File: config.mk
export PLATFORM = asap7
export DESIGN_NAME = mips_mc_datapath_regs
export DESIGN_NICKNAME = d
export VERILOG_FILES = /design/src/rtl/mips_mc_datapath_regs.sv
export SDC_FILE = /design/constraint.sdc
export NUM_CORES = 1
export LEC_CHECK = 0
export ABC_AREA = 1
export BUFFER_PORTS_ARGS = -buffer_cell BUFx2_ASAP7_75t_R
export CAP_MARGIN = 20
export CELL_PAD_IN_SITES_DETAIL_PLACEMENT = 2
export CELL_PAD_IN_SITES_GLOBAL_PLACEMENT = 2
export CORE_ASPECT_RATIO = 1.25
export CORE_MARGIN = 3
export CORE_UTILIZATION = 33
export CORNER = WC
export DETAILED_ROUTE_END_ITERATION = 12
export PLACE_DENSITY = 0.93
export SYNTH_ARGS = -nofsm -noshare
export SYNTH_HDL_FRONTEND = slang
export SYNTH_SLANG_ARGS = --single-unit
File: constraint.sdc
# times in ps, capacitances in fF
create_clock -name clk -period 495 [get_ports clk]
set_input_delay 99 -clock clk [delete_from_list [all_inputs] [get_ports clk]]
set_output_delay 99 -clock clk [all_outputs]
set_load 10 [all_outputs]
File: src/rtl/mips_mc_datapath_regs.sv
// mips_mc_datapath_regs
//
// Register stage of the multicycle MIPS32 core. It holds PC, IR, MDR, A, B and
// ALUOut, along with a fetch counter. It also steers the memory port, the ALU
// operand buses and the register-file ports from the control strobes of the
// sequencing FSM. The ALU and register file sit outside this block. Sequencing
// belongs entirely to the FSM, so this block has no state machine.
//
// Ports
//   clk, reset          : clock, synchronous active-high reset
//   IorD .. MemWrite    : control strobes from the FSM
//   mem_rdata           : memory read data
//   alu_result/alu_zero : ALU result and zero flag
//   rf_rd1/rf_rd2       : register-file read data
//   opcode/funct        : IR fields returned to the FSM
//   mem_addr/mem_wdata/mem_we : memory port
//   alu_srca/alu_srcb   : ALU operands
//   rf_ra1/rf_ra2/rf_wa/rf_wd/rf_we : register-file ports
//   pc, instr_count     : current PC, number of fetches (IRWrite cycles)
//
// Only WIDTH = 32 is meaningful. The jump target and the immediate fields
// assume the MIPS32 instruction layout.

module mips_mc_datapath_regs #(
    parameter logic [31:0] RESET_PC = 32'h0000_0000,
    parameter int          WIDTH    = 32
) (
    input  logic             clk,
    input  logic             reset,
    input  logic             IorD,
    input  logic             AluSrcA,
    input  logic [1:0]       AluSrcB,
    input  logic             IRWrite,
    input  logic             PCWrite,
    input  logic             Branch,
    input  logic [1:0]       PCSrc,
    input  logic             RegDst,
    input  logic             MemtoReg,
    input  logic             RegWrite,
    input  logic             MemWrite,
    input  logic [WIDTH-1:0] mem_rdata,
    input  logic [WIDTH-1:0] alu_result,
    input  logic             alu_zero,
    input  logic [WIDTH-1:0] rf_rd1,
    input  logic [WIDTH-1:0] rf_rd2,
    output logic [5:0]       opcode,
    output logic [5:0]       funct,
    output logic [WIDTH-1:0] mem_addr,
    output logic [WIDTH-1:0] mem_wdata,
    output logic             mem_we,
    output logic [WIDTH-1:0] alu_srca,
    output logic [WIDTH-1:0] alu_srcb,
    output logic [4:0]       rf_ra1,
    output logic [4:0]       rf_ra2,
    output logic [4:0]       rf_wa,
    output logic [WIDTH-1:0] rf_wd,
    output logic             rf_we,
    output logic [WIDTH-1:0] pc,
    output logic [WIDTH-1:0] instr_count
);

    localparam logic [5:0] OP_BEQ = 6'b000100;
    localparam logic [5:0] OP_BNE = 6'b000101;

    logic [WIDTH-1:0] pc_q;
    logic [WIDTH-1:0] ir_q;
    logic [WIDTH-1:0] mdr_q;
    logic [WIDTH-1:0] a_q;
    logic [WIDTH-1:0] b_q;
    logic [WIDTH-1:0] aluout_q;
    logic [WIDTH-1:0] instr_count_q;

    logic             taken;
    logic             pc_en;
    logic [WIDTH-1:0] pc_next;
    logic [WIDTH-1:0] imm;

    assign imm = {{16{ir_q[15]}}, ir_q[15:0]};

    // Only beq/bne can take a branch. Branch on any other opcode does nothing.
    always_comb begin
        taken = 1'b0;
        case (ir_q[31:26])
            OP_BEQ:  taken = alu_zero;
            OP_BNE:  taken = ~alu_zero;
            default: taken = 1'b0;
        endcase
    end

    assign pc_en = PCWrite | (Branch & taken);

    // The reserved encoding 3 reloads the current PC, so an enabled write holds.
    always_comb begin
        pc_next = pc_q;
        case (PCSrc)
            2'd0:    pc_next = alu_result;
            2'd1:    pc_next = aluout_q;
            2'd2:    pc_next = {pc_q[31:28], ir_q[25:0], 2'b00};
            default: pc_next = pc_q;
        endcase
    end

    always_ff @(posedge clk) begin
        if (reset) begin
            pc_q          <= RESET_PC;
            ir_q          <= '0;
            mdr_q         <= '0;
            a_q           <= '0;
            b_q           <= '0;
            aluout_q      <= '0;
            instr_count_q <= '0;
        end else begin
            mdr_q    <= mem_rdata;
            a_q      <= rf_rd1;
            b_q      <= rf_rd2;
            aluout_q <= alu_result;
            if (IRWrite) begin
                ir_q          <= mem_rdata;
                instr_count_q <= instr_count_q + 1'b1;
            end
            if (pc_en) begin
                pc_q <= pc_next;
            end
        end
    end

    always_comb begin
        alu_srcb = b_q;
        case (AluSrcB)
            2'd0:    alu_srcb = b_q;
            2'd1:    alu_srcb = 32'd4;
            2'd2:    alu_srcb = imm;
            default: alu_srcb = {imm[WIDTH-3:0], 2'b00};
        endcase
    end

    assign opcode      = ir_q[31:26];
    assign funct       = ir_q[5:0];
    assign mem_addr    = IorD ? aluout_q : pc_q;
    assign mem_wdata   = b_q;
    assign mem_we      = MemWrite;
    assign alu_srca    = AluSrcA ? a_q : pc_q;
    assign rf_ra1      = ir_q[25:21];
    assign rf_ra2      = ir_q[20:16];
    assign rf_wa       = RegDst ? ir_q[15:11] : ir_q[20:16];
    assign rf_wd       = MemtoReg ? mdr_q : aluout_q;
    assign rf_we       = RegWrite;
    assign pc          = pc_q;
    assign instr_count = instr_count_q;

endmodule

File: asap7_excerpts/config.mk
# Excerpt of asap7/config.mk
# The design's config.mk overrides what is set with ?=.
export DONT_USE_CELLS          = *x1p*_ASAP7* *xp*_ASAP7*
export DONT_USE_CELLS          += SDF* ICG*
export IO_PLACER_H             ?= M4
export IO_PLACER_V             ?= M5
export MIN_ROUTING_LAYER       ?= M2
export MIN_CLK_ROUTING_LAYER   ?= M4
export MAX_ROUTING_LAYER       ?= M7
File: asap7_excerpts/tech.lef
# Excerpt of asap7/lef/asap7_tech_1x_201209.lef
LAYER M2
  TYPE ROUTING ;
  DIRECTION HORIZONTAL ;
  WIDTH 0.018 ;
  PITCH 0.045 0.036 ;
END M2
LAYER M3
  TYPE ROUTING ;
  DIRECTION VERTICAL ;
  PITCH 0.036 ;
  WIDTH 0.018 ;
END M3
LAYER M4
  TYPE ROUTING ;
  DIRECTION HORIZONTAL ;
  PITCH 0.048 ;
  WIDTH 0.024 ;
END M4
LAYER M5
  TYPE ROUTING ;
  DIRECTION VERTICAL ;
  PITCH 0.048 ;
  WIDTH 0.024 ;
END M5
LAYER M6
  TYPE ROUTING ;
  DIRECTION HORIZONTAL ;
  PITCH 0.064 ;
  WIDTH 0.032 ;
END M6
LAYER M7
  TYPE ROUTING ;
  DIRECTION VERTICAL ;
  PITCH 0.064 ;
  WIDTH 0.032 ;
  TYPE ROUTING ;
  DIRECTION VERTICAL ;
END M7
# Excerpt of asap7/lef/asap7sc7p5t_28_R_1x_220121a.lef
SITE asap7sc7p5t
  CLASS CORE ;
  SIZE 0.054 BY 0.270 ;
END asap7sc7p5t
File: asap7_excerpts/setRC.tcl
# Excerpt of asap7/setRC.tcl
# kohm/um and fF/um, for estimates until the routed wires are extracted.
set_layer_rc -layer M2 -resistance 4.62311E-02 -capacitance 1.84542E-01
set_layer_rc -layer M3 -resistance 3.63251E-02 -capacitance 1.53955E-01
set_layer_rc -layer M4 -resistance 2.03083E-02 -capacitance 1.89434E-01
set_layer_rc -layer M5 -resistance 1.93005E-02 -capacitance 1.71593E-01
set_layer_rc -layer M6 -resistance 1.18619E-02 -capacitance 1.76146E-01
set_layer_rc -layer M7 -resistance 1.25311E-02 -capacitance 1.47030E-01
set_wire_rc -signal -resistance 3.23151E-02 -capacitance 1.73323E-01
set_wire_rc -clock -resistance 5.13971E-02 -capacitance 1.44549E-01
File: asap7_excerpts/cells.lib
/* An excerpt, not the whole library; the values are those that the flow read. Cells: for some kinds
   of gate, the type with the most instances after synthesis of the first run. It also covers part
   of the worst setup path after layout of the first run. Delay tables are given for some arcs of
   that path, cut to the rows and columns near its slews and loads. Where several tables fit an
   arc's edges, the slowest sets its delay; tables that set no delay on this path are left out.
   Further tables are examples, with their first few index points only. Units and nominal
   conditions, the same in each file, are given once. Other cells, attributes and tables are
   omitted. */
/* asap7/lib/NLDM/asap7sc7p5t_AO_RVT_SS_nldm_211120.lib.gz */
library (asap7sc7p5t_AO_RVT_SS_nldm_211120) {
  delay_model : table_lookup;
  capacitive_load_unit (1,ff);
  leakage_power_unit : "1pW";
  time_unit : "1ps";
  voltage_unit : "1V";
  input_threshold_pct_fall : 50;
  input_threshold_pct_rise : 50;
  nom_temperature : 100;
  nom_voltage : 0.63;
  output_threshold_pct_fall : 50;
  output_threshold_pct_rise : 50;
  slew_lower_threshold_pct_fall : 10;
  slew_lower_threshold_pct_rise : 10;
  slew_upper_threshold_pct_fall : 90;
  slew_upper_threshold_pct_rise : 90;
  operating_conditions (PVT_0P63V_100C) {
    process : 1;
    temperature : 100;
    voltage : 0.63;
  }
  lu_table_template (delay_template_7x7_x1) {
    variable_1 : input_net_transition;
    variable_2 : total_output_net_capacitance;
  }
  cell (AO221x1_ASAP7_75t_R) {
    area : 0.1458;
    pin (Y) {
      direction : output;
      function : "(A1 * A2) + (B1 * B2) + (C)";
      max_capacitance : 46.08;
      timing () {
        related_pin : "A1";
        timing_sense : positive_unate;
        timing_type : combinational;
        when : "(A2 * !B1 * !B2 * !C)";
        cell_rise (delay_template_7x7_x1) {
          index_1 ("80, 160");
          index_2 ("0.72, 1.44");
          values ( \
            "61.1482, 67.0963", \
            "79.0274, 85.1738" \
          );
        }
      }
    }
    pin (A1) {
      direction : input;
      capacitance : 0.437155;
    }
    pin (A2) {
      direction : input;
      capacitance : 0.404668;
    }
    pin (B1) {
      direction : input;
      capacitance : 0.483656;
    }
    pin (B2) {
      direction : input;
      capacitance : 0.451061;
    }
    pin (C) {
      direction : input;
      capacitance : 0.447895;
    }
  }
}
/* asap7/lib/NLDM/asap7sc7p5t_INVBUF_RVT_SS_nldm_220122.lib.gz */
library (asap7sc7p5t_INVBUF_RVT_SS_nldm_211120) {
  lu_table_template (delay_template_7x7_x1) {
    variable_1 : input_net_transition;
    variable_2 : total_output_net_capacitance;
  }
  cell (BUFx2_ASAP7_75t_R) {
    area : 0.0729;
    pin (Y) {
      direction : output;
      function : "A";
      max_capacitance : 92.16;
      timing () {
        related_pin : "A";
        timing_sense : positive_unate;
        timing_type : combinational;
        cell_rise (delay_template_7x7_x1) {
          index_1 ("20, 40");
          index_2 ("2.88, 5.76, 11.52");
          values ( \
            "35.1704, 44.8399, 63.53", \
            "41.9959, 51.6744, 70.2806" \
          );
        }
      }
    }
    pin (A) {
      direction : input;
      capacitance : 0.5065;
    }
  }
  cell (INVx1_ASAP7_75t_R) {
    area : 0.04374;
    leakage_power () {
      value : 707.158;
    }
    pin (Y) {
      direction : output;
      function : "!A";
      max_capacitance : 46.08;
      timing () {
        related_pin : "A";
        timing_sense : negative_unate;
        timing_type : combinational;
        cell_rise (delay_template_7x7_x1) {
          index_1 ("10, 20, 40, 80");
          index_2 ("2.88, 5.76, 11.52, 23.04");
          values ( \
            "25.6911, 44.1006, 80.8881, 154.471", \
            "29.3156, 47.7034, 84.4857, 158.116", \
            "36.9058, 55.3468, 92.0173, 165.379", \
            "49.924, 70.5385, 107.323, 180.453" \
          );
        }
      }
    }
    pin (A) {
      direction : input;
      capacitance : 0.578766;
    }
  }
}
/* asap7/lib/NLDM/asap7sc7p5t_OA_RVT_SS_nldm_211120.lib.gz */
library (asap7sc7p5t_OA_RVT_SS_nldm_211120) {
  cell (OA21x2_ASAP7_75t_R) {
    area : 0.10206;
    leakage_power () {
      value : 2495.68;
    }
    pin (Y) {
      direction : output;
      function : "(A1 * B) + (A2 * B)";
      max_capacitance : 92.16;
    }
    pin (A1) {
      direction : input;
      capacitance : 0.513005;
    }
    pin (A2) {
      direction : input;
      capacitance : 0.542924;
    }
    pin (B) {
      direction : input;
      capacitance : 0.531608;
    }
  }
}
/* asap7/lib/NLDM/asap7sc7p5t_SEQ_RVT_SS_nldm_220123.lib */
library (asap7sc7p5t_SEQ_RVT_SS_nldm_220123) {
  lu_table_template (delay_template_7x7) {
    variable_1 : input_net_transition;
    variable_2 : total_output_net_capacitance;
  }
  power_lut_template (passive_power_template_7x1) {
    variable_1 : input_transition_time;
  }
  cell (DFFHQNx1_ASAP7_75t_R) {
    area : 0.2916;
    leakage_power () {
      value : 3148.24;
    }
    pin (QN) {
      direction : output;
      function : "IQN";
      max_capacitance : 46.08;
      timing () {
        related_pin : "CLK";
        timing_sense : non_unate;
        timing_type : rising_edge;
        cell_fall (delay_template_7x7) {
          index_1 ("10, 20, 40, 80");
          index_2 ("0.72, 1.44");
          values ( \
            "70.7562, 79.0601", \
            "74.375, 82.6789", \
            "81.2066, 89.5065", \
            "91.8459, 100.137" \
          );
        }
      }
    }
    pin (CLK) {
      direction : input;
      capacitance : 0.446638;
      internal_power () {
        when : "(!D * !QN)";
        fall_power (passive_power_template_7x1) {
          index_1 ("5, 10, 20");
          values ( \
            "0.451302, 0.449199, 0.445102" \
          );
        }
      }
    }
    pin (D) {
      direction : input;
      capacitance : 0.524726;
    }
    ff (IQN,IQNN) {
      clocked_on : "CLK";
      next_state : "!D";
    }
  }
}
/* asap7/lib/NLDM/asap7sc7p5t_SIMPLE_RVT_SS_nldm_211120.lib.gz */
library (asap7sc7p5t_SIMPLE_RVT_SS_nldm_211120) {
  cell (AND2x2_ASAP7_75t_R) {
    area : 0.08748;
    leakage_power () {
      value : 2258.46;
    }
    pin (Y) {
      direction : output;
      function : "(A * B)";
      max_capacitance : 92.16;
    }
    pin (A) {
      direction : input;
      capacitance : 0.447496;
    }
    pin (B) {
      direction : input;
      capacitance : 0.490388;
    }
  }
  cell (NOR2x1_ASAP7_75t_R) {
    area : 0.08748;
    leakage_power () {
      value : 1352.53;
    }
    pin (Y) {
      direction : output;
      function : "(!A * !B)";
      max_capacitance : 46.08;
    }
    pin (A) {
      direction : input;
      capacitance : 0.940205;
    }
    pin (B) {
      direction : input;
      capacitance : 0.955654;
    }
  }
}
Word level (Yosys, flattened, before mapping):

Index checks and enable logic that the tools add are counted.

* mux-type cells: 7
* add/subtract/negate cells: 1
* eq/ne operators: 6
* bitwise operators: 4
* reductions and logical operators: 6

Operators by type and width (number)
* one-hot mux 32 bit (3 select lines): 2
* 2-to-1 mux 32 bit: 3
* adder 32 x 1 -> 32 bit, second input constant: 1
* equality test 6 x 3 -> 1 bit, second input constant: 2
* 2-to-1 mux 5 bit: 1
* equality test 2 x 1 -> 1 bit, second input constant: 2
* equality test 2 bit, second input constant: 2
* logical NOT 2 bit: 2
* AND reduction 3 bit: 1
* nonzero test 3 bit: 1
* inverter 1 bit: 2
* one-hot mux 1 bit (2 select lines): 1
* AND reduction 2 bit: 1
* nonzero test 2 bit: 1
* bitwise AND 1 bit: 1
* bitwise OR 1 bit: 1

* register bits: 224
* output and inout bits: 253
* word-level logic and storage cells: 32

Logic depth before layout (Yosys ltp):

Gate-level depths: netlist of the first run.

* word-level depth: 5
* depth in mapped cells: 8

Worst setup path before layout of the first run:

Ideal clock, no wire load.

* path kind: input -> output
* start: input AluSrcB[1]
* end: output alu_srcb[10]
* slack: 74.9 ps
* cell stages on the path: 5
* arrival time: 321.1 ps
* required time: 396.0 ps
* cells stage by stage: INVx1 -> NOR2x1 -> BUFx2 -> AO22x1 -> AO21x1

* word-level cells in the longest chain between the ends: 2
* elaborated cells on any way between the ends: 4

RTL lines
* start: declaration: RTL line 32 `input logic [1:0] AluSrcB,`
* equality test 2 bit (tied with other cells): RTL line 129 `case (AluSrcB)`
* one-hot mux 32 bit (3 select lines) (*): RTL line 129
* end: declaration: RTL line 52 `output logic [WIDTH-1:0] alu_srcb,`

Mark *: on every way between the ends. The rest lies on a longest branch, timed or not.

Worst setup path after layout of the first run:

* start: register ir_q[0]
* end: output alu_srcb[2]

* word-level cells in the longest chain between the ends: 1

RTL lines
* start: declaration: RTL line 66 `logic [WIDTH-1:0] ir_q;`
* start signal: assignment: RTL line 118 `ir_q <= mem_rdata;`
* one-hot mux 32 bit (3 select lines): RTL line 129

No other way between the ends.

Cells and area after synthesis of the first run, for the excerpt's cell types:

Instances and area
* DFFHQNx1: number 224, total area 65.318 µm²
* INVx1: number 192, total area 8.398 µm²
* OA21x2: number 134, total area 13.676 µm²
* NOR2x1: number 129, total area 11.285 µm²
* AND2x2: number 119, total area 10.410 µm²
* BUFx2: number 94, total area 6.853 µm²
* AO221x1: number 3, total area 0.437 µm²
* types not in the excerpt (29): number 443, total area 50.432 µm²
* total: number 1338, total area 166.810 µm²

Cell delays on the worst setup path of the routed design of the first run:

With extracted wires. A load is pins plus wire; the timer also models wire resistance, so a delay can differ from the table's value at that load.

* path kind: register -> output
* clock arrival at the launching flip-flop: 118.5 ps

Arcs
* DFFHQNx1: arc CLK->QN, edge in and out rise->fall, wire delay to the input 0.0 ps, slew at the input 21.9 ps, output load 0.62 fF, arc delay 73.9 ps, arrival at the output 192.4 ps
* INVx1: arc A->Y, edge in and out fall->rise, wire delay to the input 0.0 ps, slew at the input 28.6 ps, output load 6.64 fF, arc delay 55.2 ps, arrival at the output 247.6 ps
* AO221x1: arc A1->Y, edge in and out rise->rise, wire delay to the input 3.5 ps, slew at the input 104.7 ps, output load 0.77 fF, arc delay 67.1 ps, arrival at the output 318.2 ps
* BUFx2: arc A->Y, edge in and out rise->rise, wire delay to the input 0.1 ps, slew at the input 23.9 ps, output load 11.30 fF, arc delay 62.1 ps, arrival at the output 380.3 ps

* arrival time: 384.0 ps
* required time: 396.0 ps
* slack: 12.0 ps

==> summary.md, run 1 <==
| Metric | Value |
|---|---|
| Seq cells post-synth | `224` |
| Worst slew pin tran | `252.2 ps` |
| H-tree Lvls | `1` |
| Clock Sinks | `224` |
| Worst-case reg-to-reg path depth | `7` |
| # setup viols final | `0` |
| Final wirelength | `6014 um` |
| Crit. End Element | `output port` |
| Fmax | `2071 MHz` |
| Worst-skew pair later-pin latency | `121 ps` |
| Syn_nets | `1482` |
| PD cells | `5377 nW/um^2` |
| M3 wire length | `2585 um` |
| Final Hold Viols | `0` |
| Detailed-routed wire length on M4 | `728 um` |
| Root Driver | `BUFx8` |
| GPL Wtd Cong | `0.5650` |
| GRT overflow | `0` |
| Vias in the first global route | `12590` |
| DR DRC count | `0` |
| Synth Cell Area | `166.8 um^2` |
| Via count | `12530` |
| Clock buffer count from CTS | `15` |
| Largest cells by area after synthesis | `DFFHQNx1, OA21x2, NOR2x1` |
| Post-route ant nets | `0` |
| Die Ht | `31.14 um` |
| Post-DR vias/cell | `6.665` |
| HPWL after detailed placement | `4966 um` |
| Reg2Reg Setup Slack | `87 ps` |
| Post-synth top area cell | `DFFHQNx1` |
| Worst-path clk slew | `24 ps` |
| Share of cells above drive strength 1 | `44.81%` |
| Worst-case clock buffer depth | `3` |
| Std cell rows | `92` |
| CP required | `396 ps` |
| Reg-to-reg critical path endpoint | `instr_count[28]$_SDFFE_PP0P_` |
| Initial cell density of the core | `33.52%` |
| Mapped Avg Cell Area | `0.1247 um^2` |
| CP Max Fanout | `5` |
| Yosys top cell area share | `39.16%` |
| Synth warnings | `1` |
| Area growth from synthesis to layout | `21.61%` |
| Fin worst setup slack | `12.05 ps` |
| # IOs | `397` |
| Startpoint type of the worst setup path | `register` |
| Diode count | `0` |
| Die boundary width | `26.11 um` |
| Die area | `812.9 um^2` |
| Status | `completed` |
| Max-Cap Viols | `0` |
| Clk_skew | `11.11 ps` |
| End of the critical path | `alu_srcb[2]` |
| Pwr Total | `1.091 mW` |
| Port Buffers | `392` |
| Drt pass-1 iters | `4` |
| Max_slew headroom | `21.19%` |
| Synth Instances | `1338` |
| Fill count | `3106` |
| Crit share post-route | `97.57%` |
| Max Slew Vio Count | `0` |
| Lkg Pwr | `2488 nW` |
| Largest net degree at the start of global routing | `50` |
| Drt initial violations | `154` |
| Most used DFF post-synth | `DFFHQNx1` |
| Unique masters post-synth | `36` |
| Post-synth top cells | `DFFHQNx1, INVx1, OA21x2` |
| Async set-reset flop share out of synthesis | `0%` |
| Data arrival time of the worst path | `384 ps` |
| Reg2reg start | `instr_count[17]$_SDFFE_PP0P_` |
| Hold WC Path Type | `input port to register` |
| GRT Overall Usage | `8.388%` |
| Worst Path Class, Setup | `register to output port` |
| Worst VDD drop | `0.002026 V` |
| Global-route wire length before repair | `8347 um` |
| Setup WS pre-CTS | `-0.9505 ps` |
| Critical Path Start | `ir_q[0]$_SDFFE_PP0P_` |
| DR WL/cell | `3.199 um` |
| Post-synthesis sequential area ratio | `39.16%` |
| Unrepaired setup endpoints after global routing | `true` |
| NumNets Final | `1832` |
| TritonCTS clock tree | `done` |
| Core region area | `497.6 um^2` |
| Most numerous cell in the Yosys netlist | `DFFHQNx1` |
| M2 WL | `2153 um` |
| Final min period | `483.0 ps` |
[worst min-delay path by stage]
| stage | start | to | slack [ps] | depth (start not counted) |
|---|---|---|---|---|
| after floorplan | instr_count[1]$_SDFFE_PP0P_ | instr_count[1]$_SDFFE_PP0P_ | 95 | 1 |
| after global placement | instr_count[1]$_SDFFE_PP0P_ | instr_count[1]$_SDFFE_PP0P_ | 101 | 1 |
| after detailed placement | instr_count[31]$_SDFFE_PP0P_ | instr_count[31]$_SDFFE_PP0P_ | 103 | 2 |
| after CTS | rf_rd2[12] | mem_wdata[12]$_SDFF_PP0_ | 1 | 2 |
| after global routing | rf_rd2[14] | mem_wdata[14]$_SDFF_PP0_ | -0.2 | 2 |
| final | rf_rd1[7] | a_q[7]$_SDFF_PP0_ | 8 | 2 |
[cell families (layout without fill, tap and decap cells)]
kind of cell    Yosys count  after routing  synth area share, %
flops                   224            224                39.16
compound gates          370            370                23.86
buf+inv                 313            671                11.26
simple gates            431            431                25.72
[critical path, cell delays in order, from the launching register on]
cell	delay [ps]
DFFHQNx1	74
INVx1	55
AO221x1	67
BUFx2	62
[metrics by stage]
| step | instance area [um^2] | setup TNS (ps) | instances | util [%] | hold WS (ps) |
|---|---|---|---|---|---|
| 6_report | 202.9 | 0 | 1880 | 40.76 | 7.621 |
| 3_3_place_gp | 194.7 | 0 | 1839 | 39.13 | 101.1 |
| 4_1_cts | 200.8 | 0 | 1865 | 40.36 | 1.435 |
| 5_1_grt | 202.9 | -46.25 | 1880 | 40.76 | -0.2074 |
| 2_1_floorplan | 166.8 | 0 | 1338 | - | 95.50 |
| 3_5_place_dp | 194.7 | -0.9505 | 1839 | 39.13 | 103.3 |
[cell usage in the layout, fill, tap and decap left out, types with 2 or more instances in the layout]
cell / count
DFFHQNx1: 224
OA211x2: 2
AOI21x1: 39
INVx3: 4
BUFx3: 11
OAI21x1: 46
OA21x2: 134
OR3x1: 2
NOR3x1: 10
AOI211x1: 2
OAI22x1: 6
INVx1: 186
AO221x1: 3
BUFx2: 401
NAND3x1: 42
AND3x1: 4
BUFx16f: 12
INVx2: 15
NAND2x1: 103
NOR2x2: 12
AND4x1: 2
AND2x2: 119
BUFx5: 4
BUFx4f: 5
BUFx6f: 23
NAND2x2: 3
BUFx8: 3
AO22x1: 14
NOR2x1: 128
NAND3x2: 2
AO21x1: 97
INVx6: 3
AOI22x1: 26
[registers in the layout (all words and copies together) (netlist names)]
signal,count
aluout_q,32
a_q,32
mdr_q,32
pc,32
mem_wdata,32
ir_q,32
instr_count,32
[layout make-up]
type	instances	area (um^2)	share of cell area, %
timing repair buffer	441	34.34	16.93
clock buffer	19	5.074	2.501
clock inverter	6	0.6269	0.3091
tap	184	5.365	2.645
multi-input combinational	801	82.77	40.80
inverter	205	9.360	4.614
sequential	224	65.32	32.20
[what timing repair did]
item / 4_1_cts / 5_1_grt
hold endpoints to repair: 0 / 15
pin swaps: 1 / 0
setup buffers: 1 / 0
gates resized for setup: 19 / 35
endpoints found under the setup margin: 17 / 30
hold buffers: 0 / 15
[report_power, final]
part	total, mW	internal (mW)	switching (mW)
logic	0.304	0.0961	0.206
registers	0.452	0.440	0.0116
clock network	0.335	0.174	0.160
total	1.09	0.710	0.378
[layer usage]
layer | global-route usage (%) | share of wire, %
M2 | 16.13 | 36
M3 | 15.48 | 43
M4 | 5.158 | 12
M5 | 4.667 | 9.1
M6 | 0.01501 | 0
M7 | 0 | 0
No activity file was read; power rests on OpenSTA's default activity.
==> run 2: changes to the inputs <==
ABC_AREA = not set   (was 1)
CORE_UTILIZATION = 32   (was 33)
PLACE_DENSITY = 0.92   (was 0.93)
==> summary.md, run 2 <==
| Metric | Value |
|---|---|
| Crit share post-route | `98.28% (was 97.57%)` |
| Area growth from synthesis to layout | `21.29% (was 21.61%)` |
| Worst-case clock buffer depth | `3 (unchanged)` |
| Mapped Avg Cell Area | `0.1220 um^2 (was 0.1247 um^2)` |
| M4 Usage GRT | `4.858% (was 5.158%)` |
| Crit. End Element | `output port (unchanged)` |
| Final Hold Viols | `0 (unchanged)` |
| Setup_tns | `0 ps (unchanged)` |
| Post-route ant nets | `0 (unchanged)` |
| Std cell rows | `92 (unchanged)` |
| Die boundary width | `26.19 um (was 26.11 um)` |
| # IOs | `397 (unchanged)` |
| Lkg Pwr | `2446 nW (was 2488 nW)` |
| Initial cell density of the core | `32.60% (was 33.52%)` |
| Share of cells above drive strength 1 | `52.80% (was 44.81%)` |
| Drt initial violations | `191 (was 154)` |
| GRT M3 Usage | `14.90% (was 15.48%)` |
| Global-route track usage on M2 | `14.55% (was 16.13%)` |
| Post-synth top cells | `DFFHQNx1, NAND2x1, AND2x2 (was DFFHQNx1, INVx1, OA21x2)` |
| Synth Cell Area | `163.1 um^2 (was 166.8 um^2)` |
| Largest cells by area after synthesis | `DFFHQNx1, NAND2x1, AND2x2 (was DFFHQNx1, OA21x2, NOR2x1)` |
| Startpoint type of the worst setup path | `register (unchanged)` |
| Synth warnings | `1 (unchanged)` |
| GPL Wtd Cong | `0.5741 (was 0.5650)` |
| HPWL after detailed placement | `4788 um (was 4966 um)` |
| Unique masters post-synth | `28 (was 36)` |
| Async set-reset flop share out of synthesis | `0% (unchanged)` |
| Worst Path Class, Setup | `register to output port (unchanged)` |
| Most Crowded Layer GR | `M3 (was M2)` |
| Post-synth top area cell | `DFFHQNx1 (unchanged)` |
| Die area | `818.2 um^2 (was 812.9 um^2)` |
| Vias in the first global route | `12330 (was 12590)` |
| Post-DR vias/cell | `6.704 (was 6.665)` |
| Root Driver | `BUFx8 (unchanged)` |
| Finished Layout Cells | `1847 (was 1880)` |
| Most used DFF post-synth | `DFFHQNx1 (unchanged)` |
| Final min period | `486.5 ps (was 483.0 ps)` |
| Worst-path clk slew | `23 ps (was 24 ps)` |
| Worst-skew pair later-pin latency | `119 ps (was 121 ps)` |
| Syn_nets | `1481 (was 1482)` |
| PD cells | `5615 nW/um^2 (was 5377 nW/um^2)` |
| Largest net degree at the start of global routing | `65 (was 50)` |
| Port Buffers | `392 (unchanged)` |
| TritonCTS clock tree | `done (unchanged)` |
| Yosys top cell area share | `40.05% (was 39.16%)` |
| Setup WS pre-CTS | `0.05609 ps (was -0.9505 ps)` |
| Final wirelength | `5804 um (was 6014 um)` |
| DR WL/cell | `3.142 um (was 3.199 um)` |
| Worst slew pin tran | `241.5 ps (was 252.2 ps)` |
| Global-route wire length before repair | `8043 um (was 8347 um)` |
| CP Max Fanout | `4 (was 5)` |
| Post-synthesis sequential area ratio | `40.05% (was 39.16%)` |
| Seq cells post-synth | `224 (unchanged)` |
| Max Slew Vio Count | `0 (unchanged)` |
| H-tree Lvls | `1 (unchanged)` |
| Core region area | `500.3 um^2 (was 497.6 um^2)` |
| Clk_skew | `10.72 ps (was 11.11 ps)` |
| Dpl cells | `1801 (was 1839)` |
| Fin worst setup slack | `8.532 ps (was 12.05 ps)` |
| # setup viols final | `0 (unchanged)` |
| DR DRC count | `0 (unchanged)` |
| Fmax | `2056 MHz (was 2071 MHz)` |
| Diode count | `0 (unchanged)` |
| Worst VDD drop | `0.002065 V (was 0.002026 V)` |
| GRT overflow | `0 (unchanged)` |
| Drt pass-1 iters | `4 (unchanged)` |
| CP required | `396 ps (about the same)` |
| Leading cell type in the layout, fill and taps excluded | `BUFx2 (unchanged)` |
| Clock Sinks | `224 (unchanged)` |
| Via count | `12380 (was 12530)` |
| Synth Instances | `1337 (was 1338)` |
| Max_slew headroom | `24.54% (was 21.19%)` |
| Pwr Total | `1.111 mW (was 1.091 mW)` |
| Data arrival time of the worst path | `387 ps (was 384 ps)` |
| Hold WC Path Type | `input port to register (unchanged)` |
| Clock buffer count from CTS | `15 (unchanged)` |
| Max-Cap Viols | `0 (unchanged)` |
| Most numerous cell in the Yosys netlist | `DFFHQNx1 (unchanged)` |
| Die Ht | `31.24 um (was 31.14 um)` |
| Most frequent cells in the layout | `BUFx2, NAND2x1, DFFHQNx1 (was BUFx2, DFFHQNx1, INVx1)` |
| Status | `completed (unchanged)` |
| NumNets Final | `1799 (was 1832)` |
| GRT Overall Usage | `8.043% (was 8.388%)` |
run 2: final timing paths:
kind	startpoint	end	slack, ps	cells after the start
worst min register to register	pc[8]$_SDFFE_PP0P_	pc[8]$_SDFFE_PP0P_	92	2
worst max register to register	ir_q[26]$_SDFFE_PP0P_	pc[6]$_SDFFE_PP0P_	22	5
worst max-delay path	ir_q[10]$_SDFFE_PP0P_	alu_srcb[10]	9	4
worst min-delay path	rf_rd1[8]	a_q[8]$_SDFF_PP0_	11	2
run 2: worst max-delay path, cell delays in order, from the launching register on:
cell      delay, ps
DFFHQNx1        104
AND2x2           48
AO21x1           35
OAI22x1          21
BUFx3            57
run 2: final cells by class:
| type | count | area, um^2 |
|---|---|---|
| clock buffers | 20 | 5.263 |
| clock inverters | 5 | 0.4666 |
| fillers | 3059 | 302.5 |
| inverters | 157 | 6.998 |
| multi-input cells | 799 | 78.80 |
| flip-flops and latches | 224 | 65.35 |
| well taps | 184 | 5.365 |
| repair buffers | 458 | 35.56 |
run 2: routing by layer:
layer / wire length [um] / part of all wire [%]
M2: 1881 / 32
M4: 764 / 13
M7: 0 / 0
M3: 2481 / 43
M6: 1 / 0.017
M5: 676 / 12
run 2: stage by stage:
step / hold WS [ps] / instance area, um^2 / util (%)
2_1_floorplan: 88.78 / 163.1 / -
3_3_place_gp: 92.05 / 190.0 / 37.97
3_5_place_dp: 91.18 / 190.0 / 37.97
4_1_cts: 6.689 / 196.2 / 39.21
5_1_grt: 3.598 / 197.8 / 39.54
6_report: 10.85 / 197.8 / 39.54
run 2: power by group:
group | internal [mW] | switching (mW) | total (mW)
clock | 0.178 | 0.155 | 0.334
combinational | 0.108 | 0.209 | 0.319
sequential | 0.441 | 0.0162 | 0.458
total | 0.728 | 0.380 | 1.11
run 2: timing repair:
item | CTS | global route
setup buffers | 1 | 20
hold buffers | 0 | 0
gates resized for setup | 25 | 3
endpoints found under the setup margin | 22 | 22
pin swaps | 1 | 0
run 2: logic make-up (layout without fill, tap and decap cells):
| group | Yosys count | in the layout | synth area share (%) |
|---|---|---|---|
| AO/OA/AOI/OAI | 260 | 260 | 17.72 |
| AND/OR/NAND/NOR | 516 | 516 | 28.24 |
| flip-flops | 224 | 224 | 40.05 |
| buffers and inverters | 314 | 640 | 11.68 |
| XOR/XNOR | 23 | 23 | 2.306 |
